## config.mk

```make
export PLATFORM = asap7
export DESIGN_NAME = uart_stream_phy
export DESIGN_NICKNAME = d
export VERILOG_FILES = /design/src/rtl/uart_stream_phy.sv
export SDC_FILE = /design/constraint.sdc
export NUM_CORES = 1
export LEC_CHECK = 0
export BUFFER_PORTS_ARGS = -buffer_cell BUFx2_ASAP7_75t_R
export CAP_MARGIN = 5
export CORE_MARGIN = 1
export CORE_UTILIZATION = 66
export CORNER = WC
export CTS_BUF_LIST = BUFx4_ASAP7_75t_R BUFx8_ASAP7_75t_R
export CTS_CLUSTER_SIZE = 24
export DETAILED_ROUTE_END_ITERATION = 7
export GPL_TIMING_DRIVEN = 1
export PLACE_DENSITY = 0.88
export RECOVER_POWER = 100
export SETUP_SLACK_MARGIN = 40.0
export SYNTH_ARGS = -nofsm -noshare
export SYNTH_HDL_FRONTEND = slang
export SYNTH_SLANG_ARGS = --single-unit
```

## constraint.sdc

```tcl
# times in ps, capacitances in fF
create_clock -name clk -period 725 [get_ports clk]
set_input_delay 145 -clock clk [delete_from_list [all_inputs] [get_ports clk]]
set_output_delay 145 -clock clk [all_outputs]
set_load 1 [all_outputs]
```

## src/rtl/uart_stream_phy.sv

```systemverilog
// uart_stream_phy: serial line end of the SoC UART byte streams (8N1).
//   TX: in_data/in_valid/in_ready byte stream -> txd (idle high).
//   RX: rxd (async, idle high) -> out_data/out_valid/out_ready byte stream,
//       with one-cycle rx_frame_err / rx_overrun pulses.
// Ports:
//   clk, rst          clock, synchronous active-high reset
//   in_data[7:0]      byte to transmit
//   in_valid/in_ready transmit handshake (ready only while TX is idle)
//   out_data[7:0]     received byte (held until accepted)
//   out_valid/out_ready receive handshake
//   txd / rxd         serial lines
//   rx_frame_err      stop bit sampled low
//   rx_overrun        byte dropped because the holding register was full
module uart_stream_phy #(
  parameter int CLK_DIV = 16
) (
  input  logic       clk,
  input  logic       rst,
  input  logic [7:0] in_data,
  input  logic       in_valid,
  output logic       in_ready,
  output logic [7:0] out_data,
  output logic       out_valid,
  input  logic       out_ready,
  output logic       txd,
  input  logic       rxd,
  output logic       rx_frame_err,
  output logic       rx_overrun
);
  localparam int CW = $clog2(CLK_DIV);
  localparam logic [CW-1:0] CNT_LAST = CW'(CLK_DIV - 1);
  localparam logic [CW-1:0] CNT_HALF = CW'(CLK_DIV / 2 - 1);
  localparam logic [CW-1:0] CNT_ONE  = CW'(1);

  // ---------------------------------------------------------------- TX
  typedef enum logic [1:0] {TX_IDLE, TX_START, TX_DATA, TX_STOP} tx_state_t;

  tx_state_t     tx_state;
  logic [CW-1:0] tx_cnt;
  logic [2:0]    tx_bit;
  logic [7:0]    tx_shift;
  logic          tx_tick;

  assign tx_tick = (tx_cnt == CNT_LAST);

  // txd is registered: the start bit appears the cycle after the accepting
  // edge and every bit boundary lands on a tx_tick edge.
  always_ff @(posedge clk) begin
    if (rst) begin
      tx_state <= TX_IDLE;
      tx_cnt   <= '0;
      tx_bit   <= '0;
      tx_shift <= '0;
      txd      <= 1'b1;
      in_ready <= 1'b0;
    end else if (tx_state == TX_IDLE) begin
      tx_cnt <= '0;
      if (in_valid && in_ready) begin
        tx_shift <= in_data;
        txd      <= 1'b0;
        in_ready <= 1'b0;
        tx_state <= TX_START;
      end else begin
        in_ready <= 1'b1;
      end
    end else begin
      tx_cnt <= tx_tick ? '0 : tx_cnt + 1'b1;
      if (tx_tick) begin
        case (tx_state)
          TX_START: begin
            txd      <= tx_shift[0];
            tx_shift <= {1'b0, tx_shift[7:1]};
            tx_bit   <= '0;
            tx_state <= TX_DATA;
          end
          TX_DATA: begin
            if (tx_bit == 3'd7) begin
              txd      <= 1'b1;
              tx_state <= TX_STOP;
            end else begin
              txd      <= tx_shift[0];
              tx_shift <= {1'b0, tx_shift[7:1]};
              tx_bit   <= tx_bit + 1'b1;
            end
          end
          TX_STOP: begin
            tx_state <= TX_IDLE;
            in_ready <= 1'b1;
          end
          default: tx_state <= TX_IDLE;
        endcase
      end
    end
  end

  // ---------------------------------------------------------------- RX
  typedef enum logic [2:0] {RX_IDLE, RX_START, RX_DATA, RX_STOP, RX_WAIT_IDLE} rx_state_t;

  rx_state_t     rx_state;
  logic [1:0]    rx_sync;
  logic          rxs;
  logic [CW-1:0] rx_cnt;
  logic [2:0]    rx_bit;
  logic [7:0]    rx_shift;
  logic          rx_done;

  assign rxs = rx_sync[1];

  always_ff @(posedge clk) begin
    if (rst) rx_sync <= 2'b11;
    else     rx_sync <= {rx_sync[0], rxd};
  end

  // The detection cycle already counts as one, so START samples exactly
  // CLK_DIV/2 cycles after rxs is first seen low; every later sample is a
  // whole bit period after that.
  always_ff @(posedge clk) begin
    if (rst) begin
      rx_state     <= RX_IDLE;
      rx_cnt       <= '0;
      rx_bit       <= '0;
      rx_shift     <= '0;
      rx_done      <= 1'b0;
      rx_frame_err <= 1'b0;
    end else begin
      rx_done      <= 1'b0;
      rx_frame_err <= 1'b0;
      case (rx_state)
        RX_IDLE: begin
          if (!rxs) begin
            rx_cnt   <= CNT_ONE;
            rx_state <= RX_START;
          end
        end
        RX_START: begin
          if (rx_cnt == CNT_HALF) begin
            rx_cnt   <= '0;
            rx_bit   <= '0;
            rx_state <= rxs ? RX_IDLE : RX_DATA;
          end else begin
            rx_cnt <= rx_cnt + 1'b1;
          end
        end
        RX_DATA: begin
          if (rx_cnt == CNT_LAST) begin
            rx_cnt   <= '0;
            rx_shift <= {rxs, rx_shift[7:1]};
            if (rx_bit == 3'd7) rx_state <= RX_STOP;
            else                rx_bit   <= rx_bit + 1'b1;
          end else begin
            rx_cnt <= rx_cnt + 1'b1;
          end
        end
        RX_STOP: begin
          if (rx_cnt == CNT_LAST) begin
            rx_cnt <= '0;
            if (rxs) begin
              rx_done  <= 1'b1;
              rx_state <= RX_IDLE;
            end else begin
              rx_frame_err <= 1'b1;
              rx_state     <= RX_WAIT_IDLE;
            end
          end else begin
            rx_cnt <= rx_cnt + 1'b1;
          end
        end
        RX_WAIT_IDLE: begin
          if (rxs) rx_state <= RX_IDLE;
        end
        default: rx_state <= RX_IDLE;
      endcase
    end
  end

  // Holding register. rx_shift is stable from the stop sample until the
  // next frame's data bits, so loading it one cycle after rx_done is safe.
  // A delivery coinciding with a handshake reloads instead of overrunning.
  always_ff @(posedge clk) begin
    if (rst) begin
      out_valid  <= 1'b0;
      out_data   <= '0;
      rx_overrun <= 1'b0;
    end else begin
      rx_overrun <= 1'b0;
      if (rx_done) begin
        if (out_valid && !out_ready) begin
          rx_overrun <= 1'b1;
        end else begin
          out_data  <= rx_shift;
          out_valid <= 1'b1;
        end
      end else if (out_valid && out_ready) begin
        out_valid <= 1'b0;
      end
    end
  end

endmodule

```

==> metrics.md, run 1 <==
| Metric | Value |
|---|---|
| Fmax | approximately 2.1 GHz |
| Comb pwr share | between 20% and 30% |
| Max cap viols | 0 |
| Syn Nets | between 300 and 400 |
| Area grow syn2layout | 1.81% |
| Mapped Cells | roughly 310 |
| Die area | approximately 90 um^2 |
| Most area-hungry cell type in the Yosys netlist | DFFHQNx1 |
| Seq/Total Area, Yosys | 39.3% |
| Global-route wire length before repair | between 800 and 900 um |
| Status | finished, final reports clean |
| ANT nets after route | 0 |
| I/O Buffers | 25 |
| Largest net degree at the start of global routing | 21 |
| Fillers | about 290 |
| Tmin final | approximately 470 ps |
| Reg-to-Reg End | tx_shift[4]$_SDFFE_PP0P_ |
| Final Max Tran Viols | 0 |
| CTS Sinks | between 50 and 60 |
| Power Density | approximately 3500 nW/um^2 |
| CP endpoint kind | flop |
| DR WL/cell | 1.46 um |
| WL M3 | between 200 and 250 um |
| H-Tree Depth | 2 |
| Die Span Y | ~9.6 um |
| Worst slew pin tran | 211 ps |
| Headroom to the max-slew limit | between 30 and 40% |
| Clock latency on the worst-skew pair | 84 ps |
| Clock root cell | BUFx4 |
| Hold wc startpoint | rx_sync[0]$_SDFF_PP1_ |
| Vias | 2350 |
| Worst Path Arrival | about 530 ps |
| Routability cong. | approximately 0.53 |
| Critical path peak fanout | 15 |
| CTS tree | done |
| Chip Width | 9.57 um |
| Final setup fails | 0 |
| Ys async rst share | 0% |
| Main synth FF type | DFFHQNx1 |
| DR WL M4 | 31 um |
| Critical Path RT | just under 800 ps |
| Final TNS setup | 0 ps |
| DR DRC count | 0 |
| Hold EP | rx_sync[1]$_SDFF_PP1_ |
| Hpwl dp | about 380 um |
| Internal | 95.1 uW |
| Cell area after synthesis | about 38 um^2 |
| Sum of routed wire segments on M2 | approximately 220 um |
| Via-to-Cell Ratio | between 6 and 7 |
| Row Count | 27 |
| 1st-iter DRT viols | 81 |
| Seq pwr share | 55.9% |
| Total CTS buffers | 5 |
| Synth Area per Inst | between 0.1 and 0.15 um^2 |
| Sw Ratio | 29.0% |
| Reg2reg path depth | 4 |
| Starting Density | ~70% |
| Yosys top cell area share | around two fifths |
| Hold WC Path Type | reg2reg |
| Clk buf depth | 2 |
| Worst-path clk slew | between 40 and 50 ps |
| Total track usage | around 7.3% |
| Share of cells above drive strength 1 | 28.9% |
| Worst Setup Start Kind | flop |
| Post-CTS Resized | 0 |
| Net switching power | between 30 and 40 uW |
| Worst vdd ir | between 1 and 1.5 mV |
| Leakage | ~0.49 uW |
| Fin crit share | between 60 and 70% |
| Hold path cells | 1 |
| Final Skew | about 6.7 ps |
| Routed WL | between 500 and 600 um |
| Post-synth cell types | 31 |
| Number of global-route vias before repair | around 2100 |
| GRT overflow | 0 |
| Nets | 310 |
| N_diodes | 0 |
| Utilization after layout | between 70% and 80% |
| Worst Path Class, Setup | reg2reg |
| I/O pins | 26 |
| Drt pass-1 iters | 4 |
| RSZ-0062 raised after global routing | false |
| Hold Buf Count CTS | 0 |
| Core area | roughly 55 um^2 |
| Hold Vio Cnt, Final | 0 |
| Clock share of power | about a quarter |
| Setup Fix Bufs, Post-CTS | 0 |
| RR Startpoint | tx_state[0]$_SDFFE_PP0P_ |
| Ranking of synthesized cells by area | DFFHQNx1, OA211x2, BUFx2 |
| Yosys warning total | 1 |
| #FFs+latches synth | 51 |
| Reg-to-reg setup timing slack | 258 ps |
==> logic make-up after synthesis <==
| family | synth area share [%] |
|---|---|
| compound gates | 20.5 |
| xor+xnor | 2.12 |
| flops | 39.3 |
| buf+inv | 14.0 |
| simple gates | 24.1 |
==> metrics by stage <==
step	setup WS (ps)	cells	area [um^2]	hold slack, ps	total power (uW)
after floorplan	299	306	37.8	67.4	105
after global placement	242	344	37.8	67.6	105
after detailed placement	236	344	37.8	70.1	105
after CTS	262	352	38.5	69.8	135
after global routing	249	352	38.5	71.2	139
final	258	352	38.5	69.7	135
==> flip-flops by register name, indices dropped and copies added (netlist names), 2 cells and up <==
signal and cells:
rx_bit 3, rx_sync 2, out_data 8, tx_shift 8, tx_state 2, rx_state 3
rx_cnt 4, rx_shift 8, tx_cnt 4, tx_bit 3
==> layout make-up <==
type / instances / area (um^2) / area share, %
Sequential cell: 51 / 14.9 / 38.6
Clock buffer: 5 / 0.510 / 1.32
Clock inverter: 3 / 0.233 / 0.606
Inverter: 39 / 1.76 / 4.58
Timing Repair Buffer: 26 / 1.90 / 4.92
Multi-Input combinational cell: 174 / 17.7 / 45.9
Tap cell: 54 / 1.57 / 4.09
==> worst max-delay path, cell delays in order, from the launching register on <==
cell and delay, ps:
DFFHQNx1 142, INVx5 27, OR5x1 99, AOI21x1 97
OA211x2 74
==> cell usage after synthesis, types with 3 or more instances <==
cell,number
BUFx6f,3
AOI21x1,5
OR5x1,4
OA21x2,8
AO21x1,18
BUFx2,34
DFFHQNx1,51
INVx1,38
AND2x2,7
OR3x1,20
NOR2x1,22
OA211x2,27
AND4x1,3
XNOR2x2,3
OAI21x1,4
AND3x1,9
BUFx3,4
NAND2x1,24
OR4x1,8
==> worst max-delay path by stage <==
stage,from,to,depth (start not counted)
final,tx_state[0]$_SDFFE_PP0P_,tx_shift[4]$_SDFFE_PP0P_,4
after global routing,tx_state[1]$_SDFFE_PP0P_,tx_shift[4]$_SDFFE_PP0P_,4
after CTS,tx_state[1]$_SDFFE_PP0P_,tx_shift[4]$_SDFFE_PP0P_,4
after detailed placement,rst,out_data[1]$_SDFFE_PP0P_,4
after global placement,rst,out_data[0]$_SDFFE_PP0P_,4
after floorplan,tx_cnt[0]$_SDFF_PP0_,tx_shift[5]$_SDFFE_PP0P_,8
==> placed cells by master (no fill, tap or decap), types with 2 or more instances in the layout <==
cell type	instances
AND2x2	7
AND3x1	9
AND4x1	3
AO21x1	18
AOI211x1	2
AOI21x1	5
BUFx2	26
BUFx4	5
DFFHQNx1	51
INVx1	38
INVx3	2
NAND2x1	24
NOR2x1	22
OA211x2	27
OA21x2	8
OAI21x1	4
OR3x1	20
OR4x1	8
OR5x1	4
XNOR2x2	3
XOR2x2	2
==> routing by layer <==
layer,part of all wire (%),up-vias,GRT usage (%)
M1,-,991,-
M2,43,1245,17.5
M3,48,95,13.9
M4,6.0,19,2.02
M5,2.7,0,2.16
M6,0,0,0
M7,0,-,0
==> power by group through the flow <==
stage                     Combinational, uW  Clock, uW  Sequential, uW
after detailed placement               27.3          0            78.1
after global placement                 27.1          0            78.1
final                                  27.6       31.8            75.2
after CTS                              27.4       32.5            75.2
after global routing                   28.9       34.0            75.6
after floorplan                        30.5          0            74.8
(Power assumes the default switching activity.)
==> run 2, diff against run 1 <==
- CORE_UTILIZATION: 66 -> 55
- PLACE_DENSITY: 0.88 -> 0.78
- clock period: 725 -> 405 ps (I/O delays scaled with it)
==> metrics.md, run 2 (synthesis results as in run 1) <==
| Metric | Value |
|---|---|
| Hold Buf Count CTS | 0 |
| Largest registers | out_data: 8 flops, rx_shift: 8 flops, tx_shift: 8 flops |
| RSZ-0062 raised after global routing | true |
| Multi-input gate area | ~18 um^2 |
| Commonest non-fill, non-tap cell in the layout | BUFx2 |
| Hold EP | rx_overrun$_SDFF_PP0_ |
| 1st-iter DRT viols | 35 |
| Post-Layout Cell Count | 407 |
| Clk buf depth | 2 |
| Fmax | ~2.6 GHz |
| Commonest non-fill, non-tap cells in the layout | BUFx2, DFFHQNx1, INVx1 |
| Hpwl dp | around 420 um |
| Via-to-Cell Ratio | 6.33 |
| Nets | roughly 360 |
| H-Tree Depth | 2 |
| Leakage | ~0.57 uW |
| Number of global-route vias before repair | 2444 |
| Sw Ratio | between 20% and 30% |
| Reg-to-Reg End | rx_state[2]$_SDFFE_PP0P_ |
| Row Count | 30 |
| Hold Vio Cnt, Final | 0 |
| Net switching power | 78.0 uW |
| Area grow syn2layout | 13.4% |
| Drt pass-1 iters | 4 |
| Tmin final | 384 ps |
| I/O pins | 26 |
| FF/Latch Area | roughly 15 um^2 |
| Die Span Y | 10.3 um |
| Final Max Tran Viols | 0 |
| Worst Setup Start Kind | flop |
| RR Startpoint | rx_state[1]$_SDFFE_PP0P_ |
| Share of cells above drive strength 1 | approximately 40% |
| CTS Sinks | 51 |
| N_diodes | 0 |
| Design area | between 40 and 50 um^2 |
| I/O Buffers | 25 |
| Core area | approximately 67 um^2 |
| Hold wc startpoint | out_ready |
| CP endpoint kind | flop |
| Reg-to-reg setup timing slack | 21 ps |
| Hold path cells | 3 |
| DR WL/cell | roughly 1.5 um |
| Final TNS setup | 0 ps |
| Final setup fails | 0 |
| Seq pwr share | between 40% and 50% |
| Global-route wire length before repair | 1030 um |
| Total CTS buffers | 5 |
| Routed WL | just over 600 um |
| Vias | between 2000 and 3000 |
| Worst-path clk slew | 48 ps |
| Die area | ~110 um^2 |
| Worst Path Arrival | 449 ps |
| Critical path peak fanout | 6 |
| ANT nets after route | 0 |
| Final Skew | about 7.6 ps |
| Chip Width | a little over 10 um |
| Largest net degree at the start of global routing | 20 |
| Routability cong. | roughly 0.56 |
| DR DRC count | 0 |
| GRT overflow | 0 |
| CTS tree | done |
| Status | finished, final reports clean |
| Comb pwr share | between 20% and 30% |
| Critical Path RT | about 470 ps |
| Worst vdd ir | approximately 1.8 mV |
| Fillers | ~350 |
| Clock latency on the worst-skew pair | 87 ps |
| Max cap viols | 0 |
| Worst Path Class, Setup | reg2reg |
| Internal | about 180 uW |
| Reg2reg path depth | 5 |
| Worst slew pin tran | 130 ps |
| Headroom to the max-slew limit | about 59% |
| Hold WC Path Type | in2reg |
| Total track usage | ~7.1% |
| Starting Density | a little under three fifths |
| Fin crit share | between 90% and 100% |
| Clock root cell | BUFx4 |
| Clock share of power | about 23% |
| CP Launch Point | rx_state[1]$_SDFFE_PP0P_ |
| # placed instances | 377 |
| Post-place instance area | between 40 and 50 um^2 |
| Power Density | ~6100 nW/um^2 |
==> run 2: cell count changes in the layout (fill, tap and decap cells not counted), moves of 2 or more <==
cell,delta
BUFx3,+3
AND2x2,-2
INVx2,+2
AND2x4,+2
BUFx2,+45
INVx3,-2
==> run 2: stage by stage <==
stage	setup slack, ps	total power (uW)	util, %	hold WS [ps]
6_report	21.4	263	64.1	23.7
3_3_place_gp	26.6	197	60.2	76.4
2_1_floorplan	-5.78	192	-	67.4
3_5_place_dp	22.7	197	60.2	75.1
5_1_grt	11.3	269	64.1	20.6
4_1_cts	22.3	260	63.1	22.0
==> run 2: what timing repair did <==
action	CTS	global route
endpoints found under the setup margin	17	24
pin swaps	4	10
gates resized for setup	2	11
cloned	0	1
setup buffers	13	8
==> run 2: power by group through the flow <==
| stage | combinational, uW | clock, uW | sequential (uW) |
|---|---|---|---|
| final | 73.0 | 61.0 | 129 |
| after global routing | 76.2 | 64.3 | 129 |
| after CTS | 70.0 | 61.6 | 128 |
| after detailed placement | 63.5 | 0 | 134 |
| after global placement | 63.1 | 0 | 134 |
| after floorplan | 58.1 | 0 | 134 |
==> run 2: worst max path at each step <==
stage / end / slack, ps
2_1_floorplan: tx_shift[5]$_SDFFE_PP0P_ / -6
3_5_place_dp: rx_state[2]$_SDFFE_PP0P_ / 23
5_1_grt: rx_state[2]$_SDFFE_PP0P_ / 11
3_3_place_gp: rx_state[2]$_SDFFE_PP0P_ / 27
4_1_cts: rx_state[2]$_SDFFE_PP0P_ / 22
6_report: rx_state[2]$_SDFFE_PP0P_ / 21
==> run 2: layer usage <==
| layer | up-vias | global-route usage [%] | wire, um |
|---|---|---|---|
| M1 | 1089 | - | - |
| M2 | 1370 | 16.3 | 260 |
| M3 | 99 | 14.1 | 303 |
| M4 | 19 | 1.83 | 33 |
| M5 | 0 | 2.18 | 16 |
| M6 | 0 | 0 | 0 |
| M7 | - | 0 | 0 |
==> run 2: layout make-up <==
type                            instances  area share [%]
Clock inverter                          3            1.12
Inverter                               39            4.15
Timing Repair Buffer                   75            13.0
Multi-Input combinational cell        174            41.8
Clock buffer                            5            1.19
Tap cell                               60            4.08
Sequential cell                        51            34.7
==> run 2: critical path: stages, from the launching register on <==
cell      delay [ps]
DFFHQNx1         119
XOR2x2            54
OA211x2           62
AOI211x1          35
AND5x1            66
AO21x1            25
==> run 3, diff against run 2 <==
- clock period: 405 -> 350 ps (I/O delays scaled with it)
==> metrics.md, run 3 (synthesis results as in run 1) <==
| Metric | Value |
|---|---|
| Reg-to-reg setup timing slack | -24 ps |
| Clock latency on the worst-skew pair | about 85 ps |
| Net switching power | 93.0 uW |
| 1st-iter DRT viols | 56 |
| Total CTS buffers | 5 |
| Die area | about 110 um^2 |
| Pre-CTS setup slack | -23.6 ps |
| Routed WL | between 600 and 700 um |
| Area grow syn2layout | 19.8% |
| I/O pins | 26 |
| Via-to-Cell Ratio | roughly 6.5 |
| N_diodes | 0 |
| Share of cells above drive strength 1 | between 40% and 50% |
| Total track usage | under 10% |
| H-Tree Depth | 2 |
| Number of global-route vias before repair | 2584 |
| Largest registers | out_data: 8 flops, rx_shift: 8 flops, tx_shift: 8 flops |
| Reg2reg path depth | 6 |
| Status | finished, violations left |
| Critical Path RT | between 400 and 500 ps |
| Tmin final | about 370 ps |
| RSZ-0062 raised after global routing | true |
| Fmax | approximately 2.7 GHz |
| Die Span Y | 10.3 um |
| Routability cong. | 0.520 |
| GRT overflow | 0 |
| Hold Vio Cnt, Final | 0 |
| Worst-path clk slew | around 46 ps |
| Max cap viols | 0 |
| CP endpoint kind | flop |
| Hold EP | rx_overrun$_SDFF_PP0_ |
| CTS Sinks | roughly 50 |
| Vias | roughly 2700 |
| Worst Path Class, Setup | reg2reg |
| Clk buf depth | 2 |
| Sum of routed wire segments on M2 | approximately 250 um |
| Internal | between 200 and 250 uW |
| WL M3 | 334 um |
| Worst vdd ir | 2.36 mV |
| Worst Path Arrival | between 400 and 500 ps |
| RR Startpoint | rx_state[0]$_SDFFE_PP0P_ |
| Final setup fails | 25 |
| Hold_ws | between 10 and 15 ps |
| Largest net degree at the start of global routing | 20 |
| Leakage | roughly 0.65 uW |
| Clock share of power | 22.5% |
| Nets | 371 |
| Headroom to the max-slew limit | 51.2% |
| Critical path peak fanout | 6 |
| ANT nets after route | 0 |
| Final Skew | 5.60 ps |
| Power Density | between 7000 and 8000 nW/um^2 |
| Commonest non-fill, non-tap cell in the layout | BUFx2 |
| Core area | about 67 um^2 |
| DR WL/cell | between 1.5 and 2 um |
| Fin crit share | 107% |
| Total power draw | 321 uW |
| Worst Setup Start Kind | flop |
| Seq pwr share | between 40% and 50% |
| DR WL M4 | about 39 um |
| Hold WC Path Type | in2reg |
| Failing checks | setup timing |
| Chip Width | 10.3 um |
| Global-route wire length before repair | approximately 1100 um |
| Drt pass-1 iters | 4 |
| CTS tree | done |
| DR DRC count | 0 |
| Hpwl dp | 449 um |
| Fin worst setup slack | -24.1 ps |
| Commonest non-fill, non-tap cells in the layout | BUFx2, DFFHQNx1, INVx1 |
| Starting Density | 56.5% |
| Worst slew pin tran | around 160 ps |
| Comb pwr share | a little under a third |
| Reg-to-Reg End | rx_state[2]$_SDFFE_PP0P_ |
| Clock root cell | BUFx4 |
| Hold path cells | 3 |
| Sw Ratio | 29.0% |
| I/O Buffers | 25 |
| Hold wc startpoint | out_ready |
| Row Count | 30 |
| Final TNS setup | -288 ps |
| Final Max Tran Viols | 0 |
run 3: power by group through the flow:
stage | registers [uW] | clock network (uW) | logic [uW]
4_1_cts | 148 | 72.4 | 95.5
5_1_grt | 149 | 76.4 | 104
3_3_place_gp | 154 | 0 | 82.4
6_report | 148 | 72.3 | 100
3_5_place_dp | 154 | 0 | 83.2
2_1_floorplan | 155 | 0 | 67.2
run 3: how the worst max path moves through the flow:
stage	from	end	slack, ps
floorplan	tx_state[1]$_SDFFE_PP0P_	tx_shift[5]$_SDFFE_PP0P_	-61
global placement	rx_state[0]$_SDFFE_PP0P_	rx_state[2]$_SDFFE_PP0P_	-18
detailed placement	rx_state[0]$_SDFFE_PP0P_	rx_state[2]$_SDFFE_PP0P_	-24
CTS	rx_state[0]$_SDFFE_PP0P_	rx_state[2]$_SDFFE_PP0P_	-21
global route	rx_state[0]$_SDFFE_PP0P_	rx_state[2]$_SDFFE_PP0P_	-36
finish	rx_state[0]$_SDFFE_PP0P_	rx_state[2]$_SDFFE_PP0P_	-24
run 3: per-stage QoR:
step           area [um^2]  utilization (%)  std cells
5_1_grt               45.3             67.8        419
3_5_place_dp          42.0             62.8        397
4_1_cts               44.5             66.6        416
3_3_place_gp          42.0             62.8        397
2_1_floorplan         38.6                -        306
6_report              45.3             67.8        419
run 3: area by class of cell:
class	count	area, um^2
clock buffers	6	0.612
well taps	60	1.75
repair buffers	87	7.63
clock inverters	2	0.204
inverters	39	1.78
fillers	328	21.6
flip-flops and latches	51	14.9
multi-input cells	174	18.5
run 3: critical path: stages, from the launching register on:
cell      delay (ps)
DFFHQNx1          87
BUFx6f            34
XNOR2x2           52
OA211x2           57
AOI211x1          37
AND5x1            64
AO21x1            27
run 3: layer usage:
layer / part of all wire, % / track usage [%]
M2: 38 / 16.4
M3: 52 / 15.9
M4: 6.1 / 1.83
M5: 3.3 / 2.38
M6: 0 / 0
M7: 0 / 0
run 3: repair_timing:
action	CTS	global route
gates resized for setup	31	12
setup endpoints to repair	35	39
gates cloned	2	0
setup buffers	9	3
endpoints found under the hold margin	0	0
pin swaps	39	14
hold buffers	0	0
